<file path="config.mk">
export PLATFORM = ihp-sg13g2
export DESIGN_NAME = pipe_ctrl
export DESIGN_NICKNAME = d
export VERILOG_FILES = /design/src/rtl/pipe_ctrl.sv
export SDC_FILE = /design/constraint.sdc
export NUM_CORES = 1
export LEC_CHECK = 0
export BUFFER_PORTS_ARGS = -buffer_cell sg13g2_buf_2
export CAP_MARGIN = 20
export CORE_AREA = 17 17 80 83
export CTS_BUF_LIST = sg13g2_buf_8 sg13g2_buf_16
export DETAILED_ROUTE_END_ITERATION = 16
export DIE_AREA = 0 0 97 100
export PLACE_DENSITY = 0.75
export SYNTH_ARGS = -nofsm -noshare
export SYNTH_HDL_FRONTEND = slang
export SYNTH_SLANG_ARGS = --single-unit
</file>
<file path="constraint.sdc">
create_clock -name clk -period 1.1 [get_ports clk]
set_clock_uncertainty 0.2 [all_clocks]
set_input_delay 0.22 -clock clk [delete_from_list [all_inputs] [get_ports clk]]
set_output_delay 0.22 -clock clk [all_outputs]
set_load 0.1 [all_outputs]
</file>
<file path="src/rtl/pipe_ctrl.sv">
// rtl/pipe_ctrl.sv - fetch/decode/exec pipeline stall, flush and bubble sequencer
// Optional performance counters are built when PIPE_CTRL_PERF_EN is defined.
module pipe_ctrl #(
    parameter int REG_W     = 6,
    parameter int LU_CYCLES = 1,
    parameter int FL_CYCLES = 1,
    parameter int PERF_W    = 32
) (
    input  logic              clk,
    input  logic              rst,
    input  logic              dec_valid,
    input  logic [REG_W-1:0]  dec_rs1,
    input  logic [REG_W-1:0]  dec_rs2,
    input  logic              dec_use_rs1,
    input  logic              dec_use_rs2,
    input  logic              exec_valid,
    input  logic [REG_W-1:0]  exec_rd,
    input  logic              exec_mem_r,
    input  logic              exec_redirect,
    input  logic              mem_req,
    input  logic              mem_ready,
    output logic              ftch_stall,
    output logic              dec_stall,
    output logic              exec_stall,
    output logic              ftch_flush,
    output logic              dec_flush,
    output logic              exec_bubble,
    output logic [PERF_W-1:0] perf_stall_cnt,
    output logic [PERF_W-1:0] perf_flush_cnt
);

    typedef enum logic [1:0] {RUN, LU_STALL, FLUSH, MEM_WAIT} state_t;

    localparam int CNT_MAX = (LU_CYCLES > FL_CYCLES) ? LU_CYCLES : FL_CYCLES;
    localparam int CNT_W   = (CNT_MAX > 2) ? $clog2(CNT_MAX) : 1;
    localparam logic [CNT_W-1:0] LU_INIT = CNT_W'((LU_CYCLES > 1) ? LU_CYCLES - 2 : 0);
    localparam logic [CNT_W-1:0] FL_INIT = CNT_W'((FL_CYCLES > 1) ? FL_CYCLES - 2 : 0);

    state_t           state_q, state_d;
    state_t           ret_q, ret_d;
    logic [CNT_W-1:0] cnt_q, cnt_d;
    state_t           eff_state;
    logic             mem_wait;
    logic             lu_haz;

    assign mem_wait = mem_req & ~mem_ready;
    assign lu_haz   = dec_valid & exec_valid & exec_mem_r & (exec_rd != '0) &
                      ((dec_use_rs1 & (dec_rs1 == exec_rd)) |
                       (dec_use_rs2 & (dec_rs2 == exec_rd)));

    // While waiting on memory the saved state stands in for the current one,
    // so the cycle mem_ready arrives is evaluated as if no wait had occurred.
    assign eff_state = (state_q == MEM_WAIT) ? ret_q : state_q;

    always_ff @(posedge clk) begin
        if (rst) begin
            state_q <= RUN;
            ret_q   <= RUN;
            cnt_q   <= '0;
        end else begin
            state_q <= state_d;
            ret_q   <= ret_d;
            cnt_q   <= cnt_d;
        end
    end

    always_comb begin
        state_d     = state_q;
        ret_d       = ret_q;
        cnt_d       = cnt_q;
        ftch_stall  = 1'b0;
        dec_stall   = 1'b0;
        exec_stall  = 1'b0;
        ftch_flush  = 1'b0;
        dec_flush   = 1'b0;
        exec_bubble = 1'b0;

        if (mem_wait) begin
            ftch_stall = 1'b1;
            dec_stall  = 1'b1;
            exec_stall = 1'b1;
            state_d    = MEM_WAIT;
            ret_d      = eff_state;
        end else if (exec_redirect) begin
            ftch_flush  = 1'b1;
            dec_flush   = 1'b1;
            exec_bubble = 1'b1;
            if (FL_CYCLES > 1) begin
                state_d = FLUSH;
                cnt_d   = FL_INIT;
            end else begin
                state_d = RUN;
            end
        end else begin
            case (eff_state)
                LU_STALL: begin
                    ftch_stall  = 1'b1;
                    dec_stall   = 1'b1;
                    exec_bubble = 1'b1;
                    state_d     = (cnt_q == '0) ? RUN : LU_STALL;
                    cnt_d       = (cnt_q == '0) ? cnt_q : cnt_q - CNT_W'(1);
                end
                FLUSH: begin
                    ftch_flush  = 1'b1;
                    dec_flush   = 1'b1;
                    exec_bubble = 1'b1;
                    state_d     = (cnt_q == '0) ? RUN : FLUSH;
                    cnt_d       = (cnt_q == '0) ? cnt_q : cnt_q - CNT_W'(1);
                end
                default: begin
                    state_d = RUN;
                    if (lu_haz) begin
                        ftch_stall  = 1'b1;
                        dec_stall   = 1'b1;
                        exec_bubble = 1'b1;
                        if (LU_CYCLES > 1) begin
                            state_d = LU_STALL;
                            cnt_d   = LU_INIT;
                        end
                    end
                end
            endcase
        end

        // Reset holds the front end squashed regardless of state.
        if (rst) begin
            ftch_stall  = 1'b0;
            dec_stall   = 1'b0;
            exec_stall  = 1'b0;
            ftch_flush  = 1'b1;
            dec_flush   = 1'b1;
            exec_bubble = 1'b1;
        end
    end

`ifdef PIPE_CTRL_PERF_EN
    logic [PERF_W-1:0] stall_cnt_q;
    logic [PERF_W-1:0] flush_cnt_q;
    logic              redir_acc;

    assign redir_acc = exec_redirect & ~mem_wait;

    always_ff @(posedge clk) begin
        if (rst) begin
            stall_cnt_q <= '0;
            flush_cnt_q <= '0;
        end else begin
            if (ftch_stall)
                stall_cnt_q <= stall_cnt_q + PERF_W'(1);
            if (redir_acc)
                flush_cnt_q <= flush_cnt_q + PERF_W'(1);
        end
    end

    assign perf_stall_cnt = stall_cnt_q;
    assign perf_flush_cnt = flush_cnt_q;
`else
    assign perf_stall_cnt = '0;
    assign perf_flush_cnt = '0;
`endif

endmodule

</file>
==> results of run 1 <==
==> repair_timing <==
| item | CTS | global route |
|---|---|---|
| setup endpoints to repair | 6 | 6 |
| gates resized for setup | 15 | 1 |
| setup buffers | 1 | 1 |
| pin swaps | 9 | 2 |
==> cell families after synthesis <==
| family | count (synthesis) | synth area share, % |
|---|---|---|
| buffers and inverters | 67 | 44.4 |
| AOI/OAI and AO/OA | 7 | 6.31 |
| and+or+nand+nor | 20 | 18.6 |
| DFF | 3 | 13.5 |
| other | 2 | 1.33 |
| xor gates and xnor gates | 12 | 15.9 |
==> metrics by stage <==
stage	cells	power, mW
6_report	162	1.05
5_1_grt	162	1.08
4_1_cts	161	1.04
3_5_place_dp	156	0.757
3_3_place_gp	156	0.757
2_1_floorplan	176	0.705
==> layout make-up <==
| type | count | share of cell area [%] |
|---|---|---|
| Timing Repair Buffer | 48 | 39.7 |
| Sequential cell | 3 | 7.58 |
| Tie cell | 67 | 24.8 |
| Clock buffer | 3 | 3.60 |
| Inverter | 1 | 0.277 |
| Clock inverter | 1 | 0.277 |
| Multi-Input combinational cell | 39 | 23.8 |
==> metal layers <==
layer,global-route usage [%],vias up,part of all wire [%]
Metal5,0,-,0
Metal4,0,0,0
Metal3,6.95,0,45
Metal2,13.0,221,55
Metal1,-,319,-
==> critical path: cells and delay by family <==
| family | cells | cell delay (ns) |
|---|---|---|
| buffers and inverters | 3 | 0.30 |
| AOI/OAI and AO/OA | 2 | 0.19 |
| and+or+nand+nor | 1 | 0.16 |
| xor gates and xnor gates | 1 | 0.08 |
==> power by group through the flow <==
stage	logic (mW)	registers, mW	clock network [mW]
2_1_floorplan	0.554	0.151	0
3_3_place_gp	0.606	0.151	0
3_5_place_dp	0.606	0.151	0
4_1_cts	0.633	0.151	0.257
5_1_grt	0.666	0.151	0.263
6_report	0.646	0.150	0.253
==> worst min-delay path by stage <==
stage / to / cells after the start
6_report: state_q[0] / 3
5_1_grt: state_q[0] / 3
4_1_cts: state_q[0] / 3
3_5_place_dp: ret_q[0] / 2
3_3_place_gp: ret_q[1] / 2
2_1_floorplan: ret_q[1] / 1
==> sequential cells by signal, indices dropped and copies added, names as in the netlist <==
name	cells
ret_q	2
state_q	1
==> cell usage after synthesis <==
cell type        count
sg13g2_buf_1        66
sg13g2_or2_1         1
sg13g2_and2_1        2
sg13g2_xor2_1        6
sg13g2_nand2b_1      1
sg13g2_a21o_1        1
sg13g2_nor4_1        1
sg13g2_tielo         1
sg13g2_and4_1        2
sg13g2_xnor2_1       6
sg13g2_nand3_1       1
sg13g2_nand2_1       1
sg13g2_nor2_1        4
sg13g2_nor3_2        1
sg13g2_nor2b_2       2
sg13g2_tiehi         1
sg13g2_inv_1         1
sg13g2_nor2b_1       2
sg13g2_dfrbpq_1      3
sg13g2_nor3_1        1
sg13g2_nand3b_1      1
sg13g2_a22oi_1       1
sg13g2_a21oi_1       3
sg13g2_o21ai_1       2
==> impl_summary.log, run 1 <==
[metrics] vias: 540
[metrics] Metal3 WL post-DR: 1580 um
[metrics] total I/O pin count: 98
[metrics] Metal4 wirelength from detailed routing: 0 um
[metrics] floorplan die height: 100 um
[metrics] CTS clock-pin slew for the worst setup and hold paths: 0.02 ns
[metrics] core region area: 0.00377 mm2
[metrics] Yosys Warn Count: 1
[metrics] Inserted Clock Buffers: 3
[metrics] violated checks: negative setup slack
[metrics] pin count of the biggest net entering global routing: 5
[metrics] minimum setup slack in the final design: -0.281 ns
[metrics] Num Clock Sinks: 3
[metrics] most frequent cells in the layout: sg13g2_tielo (64), sg13g2_buf_2 (25), sg13g2_buf_1 (10)
[metrics] standby leakage power: 131 nW
[metrics] GPL Wtd Cong: 0.567
[metrics] dominant cell type by count on the critical path: sg13g2_buf_16
[metrics] HPWL reported at the end of detailed placement: 3160 um
[metrics] length of the first detailed-routing pass in iterations: 3
[metrics] final count of negative-setup-slack endpoints: 6
[metrics] sum of negative setup slack: -1.20 ns
[metrics] diode insertion count for antenna repair: 0
[metrics] Clock Power Share: 24.1%
[metrics] most common cell after layout, fill and taps aside: sg13g2_tielo
[metrics] via/cell ratio: 3.33
[metrics] Sw Share: between 50% and 60%
[metrics] cells along the critical path: buf_16 -> xnor2_1 -> and4_1 -> a22oi_1 -> o21ai_1 -> buf_2 -> buf_16
[metrics] number of buffers inserted by port buffering: 33
[metrics] aggregate routed wire length: 3500 um
[metrics] summed instance area of the synthesized netlist: about 0.0011 mm2
[metrics] kind of start point of the critical path: primary input
[metrics] Die Width: between 90 and 100 um
[metrics] internal power component: about 0.48 mW
[metrics] launch instance of the worst register-to-register path: state_q[0]
[metrics] post-route cell area: 0.00196 mm2
[metrics] final worst-path cycle share: 126%
[metrics] number of different library cells in the post-synthesis netlist: 24
[metrics] largest vdd supply drop: between 3 and 4 mV
[metrics] first-iteration detailed-routing DRC count: 13
[metrics] die area: 0.00970 mm2
[metrics] Filler Cell Count: 221
[metrics] FP Rows: 16
[metrics] Storage cell area: 149 um2
[metrics] share of total power in sequential cells: 14.3%
[metrics] post-synth top area cell: sg13g2_buf_1
[metrics] Skew-Pair Late Insertion Delay: 0.12 ns
[metrics] Comb pwr share: between 60% and 70%
[metrics] routed length on Metal2: between 1500 and 2000 um
[metrics] antenna-violating nets left: 0
[metrics] CP Data Required Time: 0.68 ns
[metrics] number of nets at the end of the flow: about 190
[metrics] outcome: complete, but fails checks
[metrics] path class of the lowest-slack min-delay path: in -> reg
[metrics] Worst Tran Pin Value: between 0.15 and 0.2 ns
[metrics] Avg Synthesized Cell Area: 9.84 um2
[metrics] max_slew headroom: 93.5%
[metrics] cell area after placement: approximately 0.0017 mm2
[metrics] post-layout minimum cycle time: between 1 and 1.5 ns
[metrics] power density of the placed cells: 535 mW/mm2
[metrics] peak per-stage delay on the critical path: ~0.16 ns
[metrics] core occupancy in the finished layout: 52.0%
[metrics] r2r endpoint: ret_q[1]
[metrics] area of the multi-input gates: 466 um2
[metrics] final number of hold-violating endpoints: 0
[metrics] well-tap cell count: 0
[metrics] vias in the first global route: just over 600
[metrics] launching element of the worst setup path: dec_rs1[5]
[metrics] NetSw: between 0.5 and 0.6 mW
[metrics] fraction of final layout cells with drive strength greater than 1: 30.2%
[metrics] sequential fraction of the synthesis area: 13.5%
[metrics] number of antenna violations at the first check in global routing: 0
[metrics] timing-limited maximum frequency: 724 MHz
[metrics] number of remaining DRC errors: 0
[metrics] effective utilization at floorplan: 28.9%
[metrics] TritonCTS clock tree: done
[metrics] Routed wire per std cell: 21.6 um
[metrics] GRT overflow: 0
[metrics] worst slack, placed: -0.315 ns
[metrics] data arrival time of the worst path: 0.96 ns
[metrics] setup repair after global routing missed its margin: true
[metrics] r2r setup slk: 0.30 ns
[metrics] worst-case clock buffer depth: 2
[metrics] crit-path max FO: 2
[metrics] kind of capture point of the worst setup path: output pin
[metrics] final hold slack: 0.121 ns
[metrics] Worst Hold Launch: rst
[metrics] critical path class: in -> out
[metrics] cell at the slowest stage of the critical path: sg13g2_and4_1
[metrics] depth of the worst register-to-register path: 4
[metrics] total routing usage reported by global routing: 4.76%
[metrics] fraction of synthesized cell area taken by the top area cell type: roughly 44%
[metrics] max-fanout violation count: 0
[metrics] number of flip-flops and latches in the synthesized netlist: 3
[metrics] Hold-fix buffers, CTS: 0
[metrics] Max Slew Vio Count: 0
[metrics] number of max-cap violations: 0
[metrics] end point of the critical path: ftch_stall
[metrics] cell types with the largest area share after synthesis: sg13g2_buf_1 (44%), sg13g2_dfrbpq_1 (13%), sg13g2_xnor2_1 (8.0%)
[metrics] root cell of the clock tree: sg13g2_buf_8
[metrics] number of standard cells after synthesis: 111
[metrics] growth of design area from synthesis to finish: 79.7%
[metrics] H-tree depth: 1
[metrics] wire length of the first global-routing pass: 4790 um
No activity file was read; power rests on OpenSTA's default activity.
==> run 2: changes to the inputs <==
--- a/config.mk
+++ b/config.mk
@@ -5,13 +5,14 @@
 export SDC_FILE = /design/constraint.sdc
 export NUM_CORES = 1
 export LEC_CHECK = 0
+export ABC_AREA = 1
 export BUFFER_PORTS_ARGS = -buffer_cell sg13g2_buf_2
 export CAP_MARGIN = 20
 export CORE_AREA = 17 17 80 83
 export CTS_BUF_LIST = sg13g2_buf_8 sg13g2_buf_16
 export DETAILED_ROUTE_END_ITERATION = 16
 export DIE_AREA = 0 0 97 100
-export PLACE_DENSITY = 0.75
+export PLACE_DENSITY = 0.78
 export SYNTH_ARGS = -nofsm -noshare
 export SYNTH_HDL_FRONTEND = slang
 export SYNTH_SLANG_ARGS = --single-unit
==> run 2 against run 1 <==
The flow still finishes with violations (negative setup slack); first-iteration DRC count rose by 69%; maximum frequency fell by 6.6%; hold slack got worse by 0.022 ns; power rose by 1.6%; critical path depth rose by 2; critical endpoint unchanged; largest cell class unchanged; highest routed layer is now Metal4.
==> impl_summary.log, run 2 <==
[metrics] outcome: complete, but fails checks
[metrics] violated checks: negative setup slack
[metrics] first-iteration detailed-routing DRC count: 22 (+9)
[metrics] number of standard cells after synthesis: 138 (+24%)
[metrics] number of standard cells in the layout, taps in and fillers out: 188 (+16%)
[metrics] number of buffers and inverters on the critical path: 2 (-1)
[metrics] via/cell ratio: 3.80 (+14%)
[metrics] post-layout minimum cycle time: 1.48 ns (+0.0972 ns)
[metrics] final hold slack: 0.0987 ns (-0.0218 ns)
[metrics] largest vdd supply drop: 4.64 mV (+43%)
[metrics] total I/O pin count: 98 (unchanged)
[metrics] wire length of the first global-routing pass: 5290 um (+11%)
[metrics] vias in the first global route: 717 (+17%)
[metrics] vias: 714 (+32%)
[metrics] minimum setup slack in the final design: -0.378 ns (-0.0972 ns)
[metrics] share of total power in sequential cells: 14.2% (about the same)
[metrics] GPL Wtd Cong: 0.552 (-2.7%)
[metrics] cell family contributing the most delay on the critical path: simple AND/OR/NAND/NOR gates
[metrics] Max Slew Vio Count: 0 (unchanged)
[metrics] most frequent cells in the layout: sg13g2_tielo (64), sg13g2_buf_2 (24), sg13g2_nand2_1 (12)
[metrics] standby leakage power: 117 nW (-10%)
[metrics] number of remaining DRC errors: 0 (unchanged)
[metrics] core occupancy in the finished layout: 56.0% (+4.0 points)
[metrics] H-tree depth: 1 (unchanged)
[metrics] Worst Tran Pin Value: 0.168 ns (+0.00527 ns)
[metrics] cell area after placement: 0.00181 mm2 (+6.5%)
[metrics] number of antenna violations at the first check in global routing: 0 (unchanged)
[metrics] crit-path max FO: 2 (unchanged)
[metrics] Worst Hold Launch: ret_q[1]
[metrics] length of the first detailed-routing pass in iterations: 4 (+1)
[metrics] launch instance of the worst register-to-register path: state_q[0]
[metrics] CTS clock-pin slew for the worst setup and hold paths: 0.02 ns (about the same)
[metrics] antenna-violating nets left: 0 (unchanged)
[metrics] total routing usage reported by global routing: 5.36% (+0.60 points)
[metrics] worst hold path stage count: 2 (-1)
[metrics] floorplan die height: 100 um (unchanged)
[metrics] number of different library cells in the post-synthesis netlist: 21 (-13%)
[metrics] depth of the worst register-to-register path: 3 (-1)
[metrics] Avg Synthesized Cell Area: 8.73 um2 (-11%)
[metrics] diode insertion count for antenna repair: 0 (unchanged)
[metrics] max_slew headroom: 93.3% (-0.21 points)
[metrics] register with the highest flop count: ret_q
[metrics] endpoint of the worst hold path: ret_q[1]
[metrics] CP Data Required Time: 0.68 ns (about the same)
[metrics] setup repair after global routing missed its margin: true
[metrics] number of nets at the end of the flow: 217 (+14%)
[metrics] Sw Share: 55.2% (+0.57 points)
[metrics] aggregate routed wire length: 4270 um (+22%)
[metrics] Comb pwr share: 62.3% (+0.8 points)
[metrics] final number of hold-violating endpoints: 0 (unchanged)
[metrics] sum of negative setup slack: -1.53 ns (-0.326 ns)
[metrics] Inserted Clock Buffers: 3 (unchanged)
[metrics] Yosys Warn Count: 1 (unchanged)
[metrics] number of flip-flops and latches in the synthesized netlist: 3 (unchanged)
[metrics] Top FF cell, synth: sg13g2_dfrbpq_1
[metrics] summed instance area of the synthesized netlist: 0.00120 mm2 (+10%)
[metrics] HPWL reported at the end of detailed placement: 3370 um (+6.8%)
[metrics] power consumption: 1.07 mW (+1.6%)
[metrics] max-fanout violation count: 0 (unchanged)
[metrics] fraction of final layout cells with drive strength greater than 1: 30.9% (+0.60 points)
[metrics] GRT overflow: 0 (unchanged)
[metrics] registers with the highest flip-flop counts: ret_q: 2 flops, state_q: 1 flops
[metrics] FP Rows: 16 (unchanged)
[metrics] Placed Instances: 182 (+17%)
[metrics] Skew-Pair Late Insertion Delay: 0.12 ns (about the same)
[metrics] NetSw: 0.588 mW (+2.6%)
[metrics] cell types with the largest area share after synthesis: sg13g2_buf_1 (40%), sg13g2_dfrbpq_1 (12%), sg13g2_nand2_1 (9.6%)
[metrics] worst slack, placed: -0.286 ns (+0.0288 ns)
[metrics] TritonCTS clock tree: done
[metrics] max reg flops: 2 (unchanged)
[metrics] number of buffers inserted by port buffering: 33 (unchanged)
[metrics] final count of negative-setup-slack endpoints: 6 (unchanged)
[metrics] path class of the lowest-slack min-delay path: reg -> reg
[metrics] Routed wire per std cell: 22.7 um (+5.2%)
[metrics] post-route cell area: 0.00211 mm2 (+7.7%)
[metrics] kind of start point of the critical path: primary input
[metrics] worst-case clock buffer depth: 2 (unchanged)
[metrics] core region area: 0.00377 mm2 (unchanged)
[metrics] pin count of the biggest net entering global routing: 6 (+1)
[metrics] data arrival time of the worst path: 1.06 ns (+0.10 ns)
[metrics] dominant cell type by count on the critical path: sg13g2_nand2_2
[metrics] number of max-cap violations: 0 (unchanged)
[metrics] growth of design area from synthesis to finish: 75.5%
[metrics] timing-limited maximum frequency: 677 MHz (-6.6%)
[metrics] power density of the placed cells: 505 mW/mm2 (-5.7%)
[metrics] post-synth top area cell: sg13g2_buf_1
[metrics] sequential fraction of the synthesis area: 12.2% (-1.3 points)
[metrics] Die Width: 97 um (unchanged)
[metrics] effective utilization at floorplan: 31.9% (+3.0 points)
[metrics] root cell of the clock tree: sg13g2_buf_8
[metrics] cells along the critical path: buf_2 -> xnor2_1 -> nand2_1 -> nor2_2 -> nand2_2 -> nand2_2 -> nand3_1 -> nand2_2 -> buf_16
[metrics] fraction of synthesized cell area taken by the top area cell type: 39.8% (-4.1 points)
[metrics] r2r endpoint: ret_q[0]
[metrics] most common cell after layout, fill and taps aside: sg13g2_tielo
[metrics] internal power component: 0.478 mW (+0.29%)
[metrics] kind of capture point of the worst setup path: output pin
[metrics] cell at the slowest stage of the critical path: sg13g2_nand2_2
[metrics] most instantiated library cell after synthesis: sg13g2_buf_1
[metrics] critical path class: in -> out
[metrics] Clock Power Share: 23.5% (-0.6 points)
[metrics] Crit. path cell count: 9 (+2)
[metrics] r2r setup slk: 0.38 ns (+0.08 ns)
[metrics] peak per-stage delay on the critical path: 0.12 ns (-0.04 ns)
[metrics] final worst-path cycle share: 134% (+8.8 points)
[metrics] well-tap cell count: 0 (unchanged)
[metrics] top cells by instance count after synthesis: sg13g2_buf_1 (66), sg13g2_nand2_1 (16), sg13g2_nor2_1 (14)
[metrics] Num Clock Sinks: 3 (unchanged)
[metrics] die area: 0.00970 mm2 (unchanged)
run 2: cell count changes after synthesis, sizes merged, moves of 2 or more:
cell / change
xor2: -4
inv: +10
nand2b: +3
nand3: +3
nor2b: -3
and4: -2
xnor2: -3
and2: -2
nor2: +10
nand2: +17
run 2: power by group through the flow:
| stage | registers, mW | clock network, mW | logic, mW |
|---|---|---|---|
| floorplan | 0.151 | 0 | 0.557 |
| global placement | 0.151 | 0 | 0.610 |
| detailed placement | 0.151 | 0 | 0.612 |
| CTS | 0.150 | 0.255 | 0.631 |
| global route | 0.151 | 0.265 | 0.685 |
| finish | 0.151 | 0.251 | 0.664 |
run 2: cell families (layout without fill, tap and decap cells):
kind of cell / Yosys count / in the layout / synth area share [%]
simple gates: 46 / 46 / 30.9
buf+inv: 77 / 62 / 45.5
other cells: 2 / 67 / 1.20
compound gates: 5 / 5 / 4.22
xor+xnor: 5 / 5 / 6.02
flops: 3 / 3 / 12.2
run 2: final cells by class:
type,instances,area (um2)
Clock inverter,1,5.44
Sequential cell,3,151
Clock buffer,3,70.8
Fill cell,240,1660
Inverter,11,76.2
Tie cell,67,486
Multi-Input combinational cell,56,548
Timing Repair Buffer,47,777
run 2: tightest hold or removal path, stage by stage, from the launching register on:
cell             delay (ns)
sg13g2_dfrbpq_2        0.18
sg13g2_inv_1           0.04
sg13g2_nor3_1          0.04
run 2: how the worst max path moves through the flow:
stage | start | to | slack, ns
global route | exec_rd[5] | dec_stall | -0.46
finish | dec_rs2[4] | ftch_stall | -0.38
CTS | exec_rd[5] | ftch_stall | -0.28
floorplan | mem_ready | ftch_flush | -0.58
detailed placement | exec_rd[5] | ftch_stall | -0.29
global placement | exec_rd[2] | dec_stall | -0.27
run 2: what timing repair did:
item | CTS | global route
hold buffers | 0 | 0
endpoints found under the setup margin | 6 | 6
pin swaps | 8 | 11
setup buffers | 0 | 3
gates resized for setup | 10 | 13
hold endpoints to repair | 0 | 0
run 2: routing by layer:
metal / track usage, % / routed length, um / part of all wire (%)
Metal2: 14.5 / 2500 / 59
Metal3: 7.94 / 1740 / 41
Metal4: 0 / 26 / 0.61
Metal5: 0 / 0 / 0
==> run 3: changes to the inputs <==
--- a/config.mk
+++ b/config.mk
@@ -13,6 +13,7 @@
 export DETAILED_ROUTE_END_ITERATION = 16
 export DIE_AREA = 0 0 97 100
 export PLACE_DENSITY = 0.78
+export SKIP_CTS_REPAIR_TIMING = 1
 export SYNTH_ARGS = -nofsm -noshare
 export SYNTH_HDL_FRONTEND = slang
 export SYNTH_SLANG_ARGS = --single-unit
==> run 3 against run 2 <==
Largest power group unchanged; the run still ends with negative setup slack unresolved; sequential power about the same; critical path depth unchanged; register-to-register slack about the same; combinational power down 2%; sequential share of layout area up 0.25 points; flip-flop and latch count unchanged; global-route usage down 0.27 points; critical path type unchanged; utilization down 1.9 points.
==> impl_summary.log, run 3 (synthesized netlist as in run 2, its figures left out) <==
[metrics] core region area: 0.00377 mm2 (unchanged)
[metrics] power consumption: 1.05 mW (-1.3%)
[metrics] length of the first detailed-routing pass in iterations: 4 (unchanged)
[metrics] critical path class: in -> out
[metrics] number of max-cap violations: 0 (unchanged)
[metrics] Skew-Pair Late Insertion Delay: 0.12 ns (about the same)
[metrics] most common cell after layout, fill and taps aside: sg13g2_tielo
[metrics] path class of the lowest-slack min-delay path: reg -> reg
[metrics] minimum setup slack in the final design: -0.322 ns (+0.0563 ns)
[metrics] vias in the first global route: 696 (-2.9%)
[metrics] number of antenna violations at the first check in global routing: 0 (unchanged)
[metrics] TritonCTS clock tree: done
[metrics] setup repair after global routing missed its margin: true
[metrics] FP Rows: 16 (unchanged)
[metrics] cell area after placement: 0.00181 mm2 (unchanged)
[metrics] Worst Tran Pin Value: 0.168 ns (-0.000543 ns)
[metrics] Metal4 wirelength from detailed routing: 122 um (+370%)
[metrics] post-route cell area: 0.00204 mm2 (-3.4%)
[metrics] top metal layer carrying routed signals: Metal4
[metrics] register with the highest flop count: ret_q
[metrics] Filler Cell Count: 240 (unchanged)
[metrics] floorplan die height: 100 um (unchanged)
[metrics] total routing usage reported by global routing: 5.09% (-0.27 points)
[metrics] number of buffers inserted by port buffering: 33 (unchanged)
[metrics] crit-path max FO: 3 (+1)
[metrics] final worst-path cycle share: 129% (-5.1 points)
[metrics] Die Width: 97 um (unchanged)
[metrics] largest vdd supply drop: 5.94 mV (+28%)
[metrics] HPWL reported at the end of detailed placement: 3370 um (unchanged)
[metrics] die area: 0.00970 mm2 (unchanged)
[metrics] registers with the highest flip-flop counts: ret_q: 2 flops, state_q: 1 flops
[metrics] antenna-violating nets left: 0 (unchanged)
[metrics] diode insertion count for antenna repair: 0 (unchanged)
[metrics] timing-limited maximum frequency: 703 MHz (+4.0%)
[metrics] Routed wire per std cell: 21.2 um (-6.6%)
[metrics] number of nets at the end of the flow: 216 (-0.46%)
[metrics] final count of negative-setup-slack endpoints: 5 (-1)
[metrics] power density of the placed cells: 516 mW/mm2 (+2.2%)
[metrics] violated checks: negative setup slack
[metrics] max reg flops: 2 (unchanged)
[metrics] outcome: complete, but fails checks
[metrics] number of remaining DRC errors: 0 (unchanged)
[metrics] post-layout minimum cycle time: 1.42 ns (-0.0563 ns)
[metrics] Metal3 WL post-DR: 1620 um (-7.1%)
[metrics] aggregate routed wire length: 3970 um (-7.1%)
[metrics] final hold slack: 0.0988 ns (+0.0000468 ns)
[metrics] GPL Wtd Cong: 0.552 (unchanged)
[metrics] Placed Instances: 182 (unchanged)
[metrics] kind of capture point of the worst setup path: output pin
[metrics] wire length of the first global-routing pass: 5060 um (-4.4%)
[metrics] well-tap cell count: 0 (unchanged)
[metrics] fraction of final layout cells with drive strength greater than 1: 30.5% (-0.37 points)
[metrics] Max Slew Vio Count: 0 (unchanged)
[metrics] final number of hold-violating endpoints: 0 (unchanged)
[metrics] standby leakage power: 121 nW (+3.0%)
[metrics] routed length on Metal2: 2230 um (-11%)
[metrics] sum of negative setup slack: -1.33 ns (+0.201 ns)
[metrics] CTS clock-pin slew for the worst setup and hold paths: 0.02 ns (about the same)
[metrics] worst-case clock buffer depth: 2 (unchanged)
[metrics] Inserted Clock Buffers: 3 (unchanged)
[metrics] number of standard cells in the layout, taps in and fillers out: 187 (-0.53%)
[metrics] max_slew headroom: 93.3% (about the same)
[metrics] data arrival time of the worst path: 1.00 ns (-0.06 ns)
[metrics] vias: 687 (-3.8%)
[metrics] H-tree depth: 1 (unchanged)
[metrics] worst slack, placed: -0.286 ns (unchanged)
[metrics] root cell of the clock tree: sg13g2_buf_8
[metrics] kind of start point of the critical path: primary input
[metrics] most frequent cells in the layout: sg13g2_tielo (64), sg13g2_buf_2 (25), sg13g2_nand2_1 (12)
[metrics] growth of design area from synthesis to finish: 69.4%
[metrics] Num Clock Sinks: 3 (unchanged)
[metrics] via/cell ratio: 3.67 (-3.3%)
[metrics] total I/O pin count: 98 (unchanged)
[metrics] CP Data Required Time: 0.68 ns (about the same)
[metrics] core occupancy in the finished layout: 54.1% (-1.9 points)
[metrics] GRT overflow: 0 (unchanged)
[metrics] pin count of the biggest net entering global routing: 6 (unchanged)
[metrics] effective utilization at floorplan: 31.9% (unchanged)
[metrics] first-iteration detailed-routing DRC count: 34 (+55%)
[metrics] max-fanout violation count: 0 (unchanged)
run 3: path summary, 6_finish.rpt:
path                      to  cells past startpoint  startpoint  slack (ns)
setup reg to reg    ret_q[0]                      3  state_q[0]        0.38
hold reg to reg     ret_q[1]                      2    ret_q[1]         0.1
setup / recovery  ftch_stall                      9  exec_rd[4]       -0.32
hold / removal      ret_q[1]                      2    ret_q[1]         0.1
run 3: layout make-up:
| type | instances | area, um2 | area share [%] |
|---|---|---|---|
| clock inverters | 1 | 5.44 | 0.267 |
| multi-input cells | 56 | 537 | 26.3 |
| flip-flops and latches | 3 | 151 | 7.38 |
| repair buffers | 46 | 711 | 34.8 |
| clock buffers | 3 | 70.8 | 3.47 |
| tie cells | 67 | 486 | 23.8 |
| inverters | 11 | 79.8 | 3.91 |
run 3: metal layers:
layer | global-route usage (%) | vias up
Metal1 | - | 387
Metal2 | 13.5 | 284
Metal3 | 7.71 | 16
Metal4 | 0 | 0
Metal5 | 0 | -
run 3: where the power goes:
group / total (mW) / switching [mW] / internal, mW
logic: 0.651 / 0.535 / 0.116
clock network: 0.251 / 0.0490 / 0.202
registers: 0.151 / 0.000521 / 0.150
run 3: worst max-delay path, cell delays in order:
cell	delay [ns]
sg13g2_buf_8	0.06
sg13g2_xnor2_1	0.10
sg13g2_nand2_1	0.10
sg13g2_nor2_2	0.08
sg13g2_nand2_2	0.06
sg13g2_nand2_2	0.05
sg13g2_nand3_1	0.09
sg13g2_nand2_2	0.11
sg13g2_buf_16	0.11
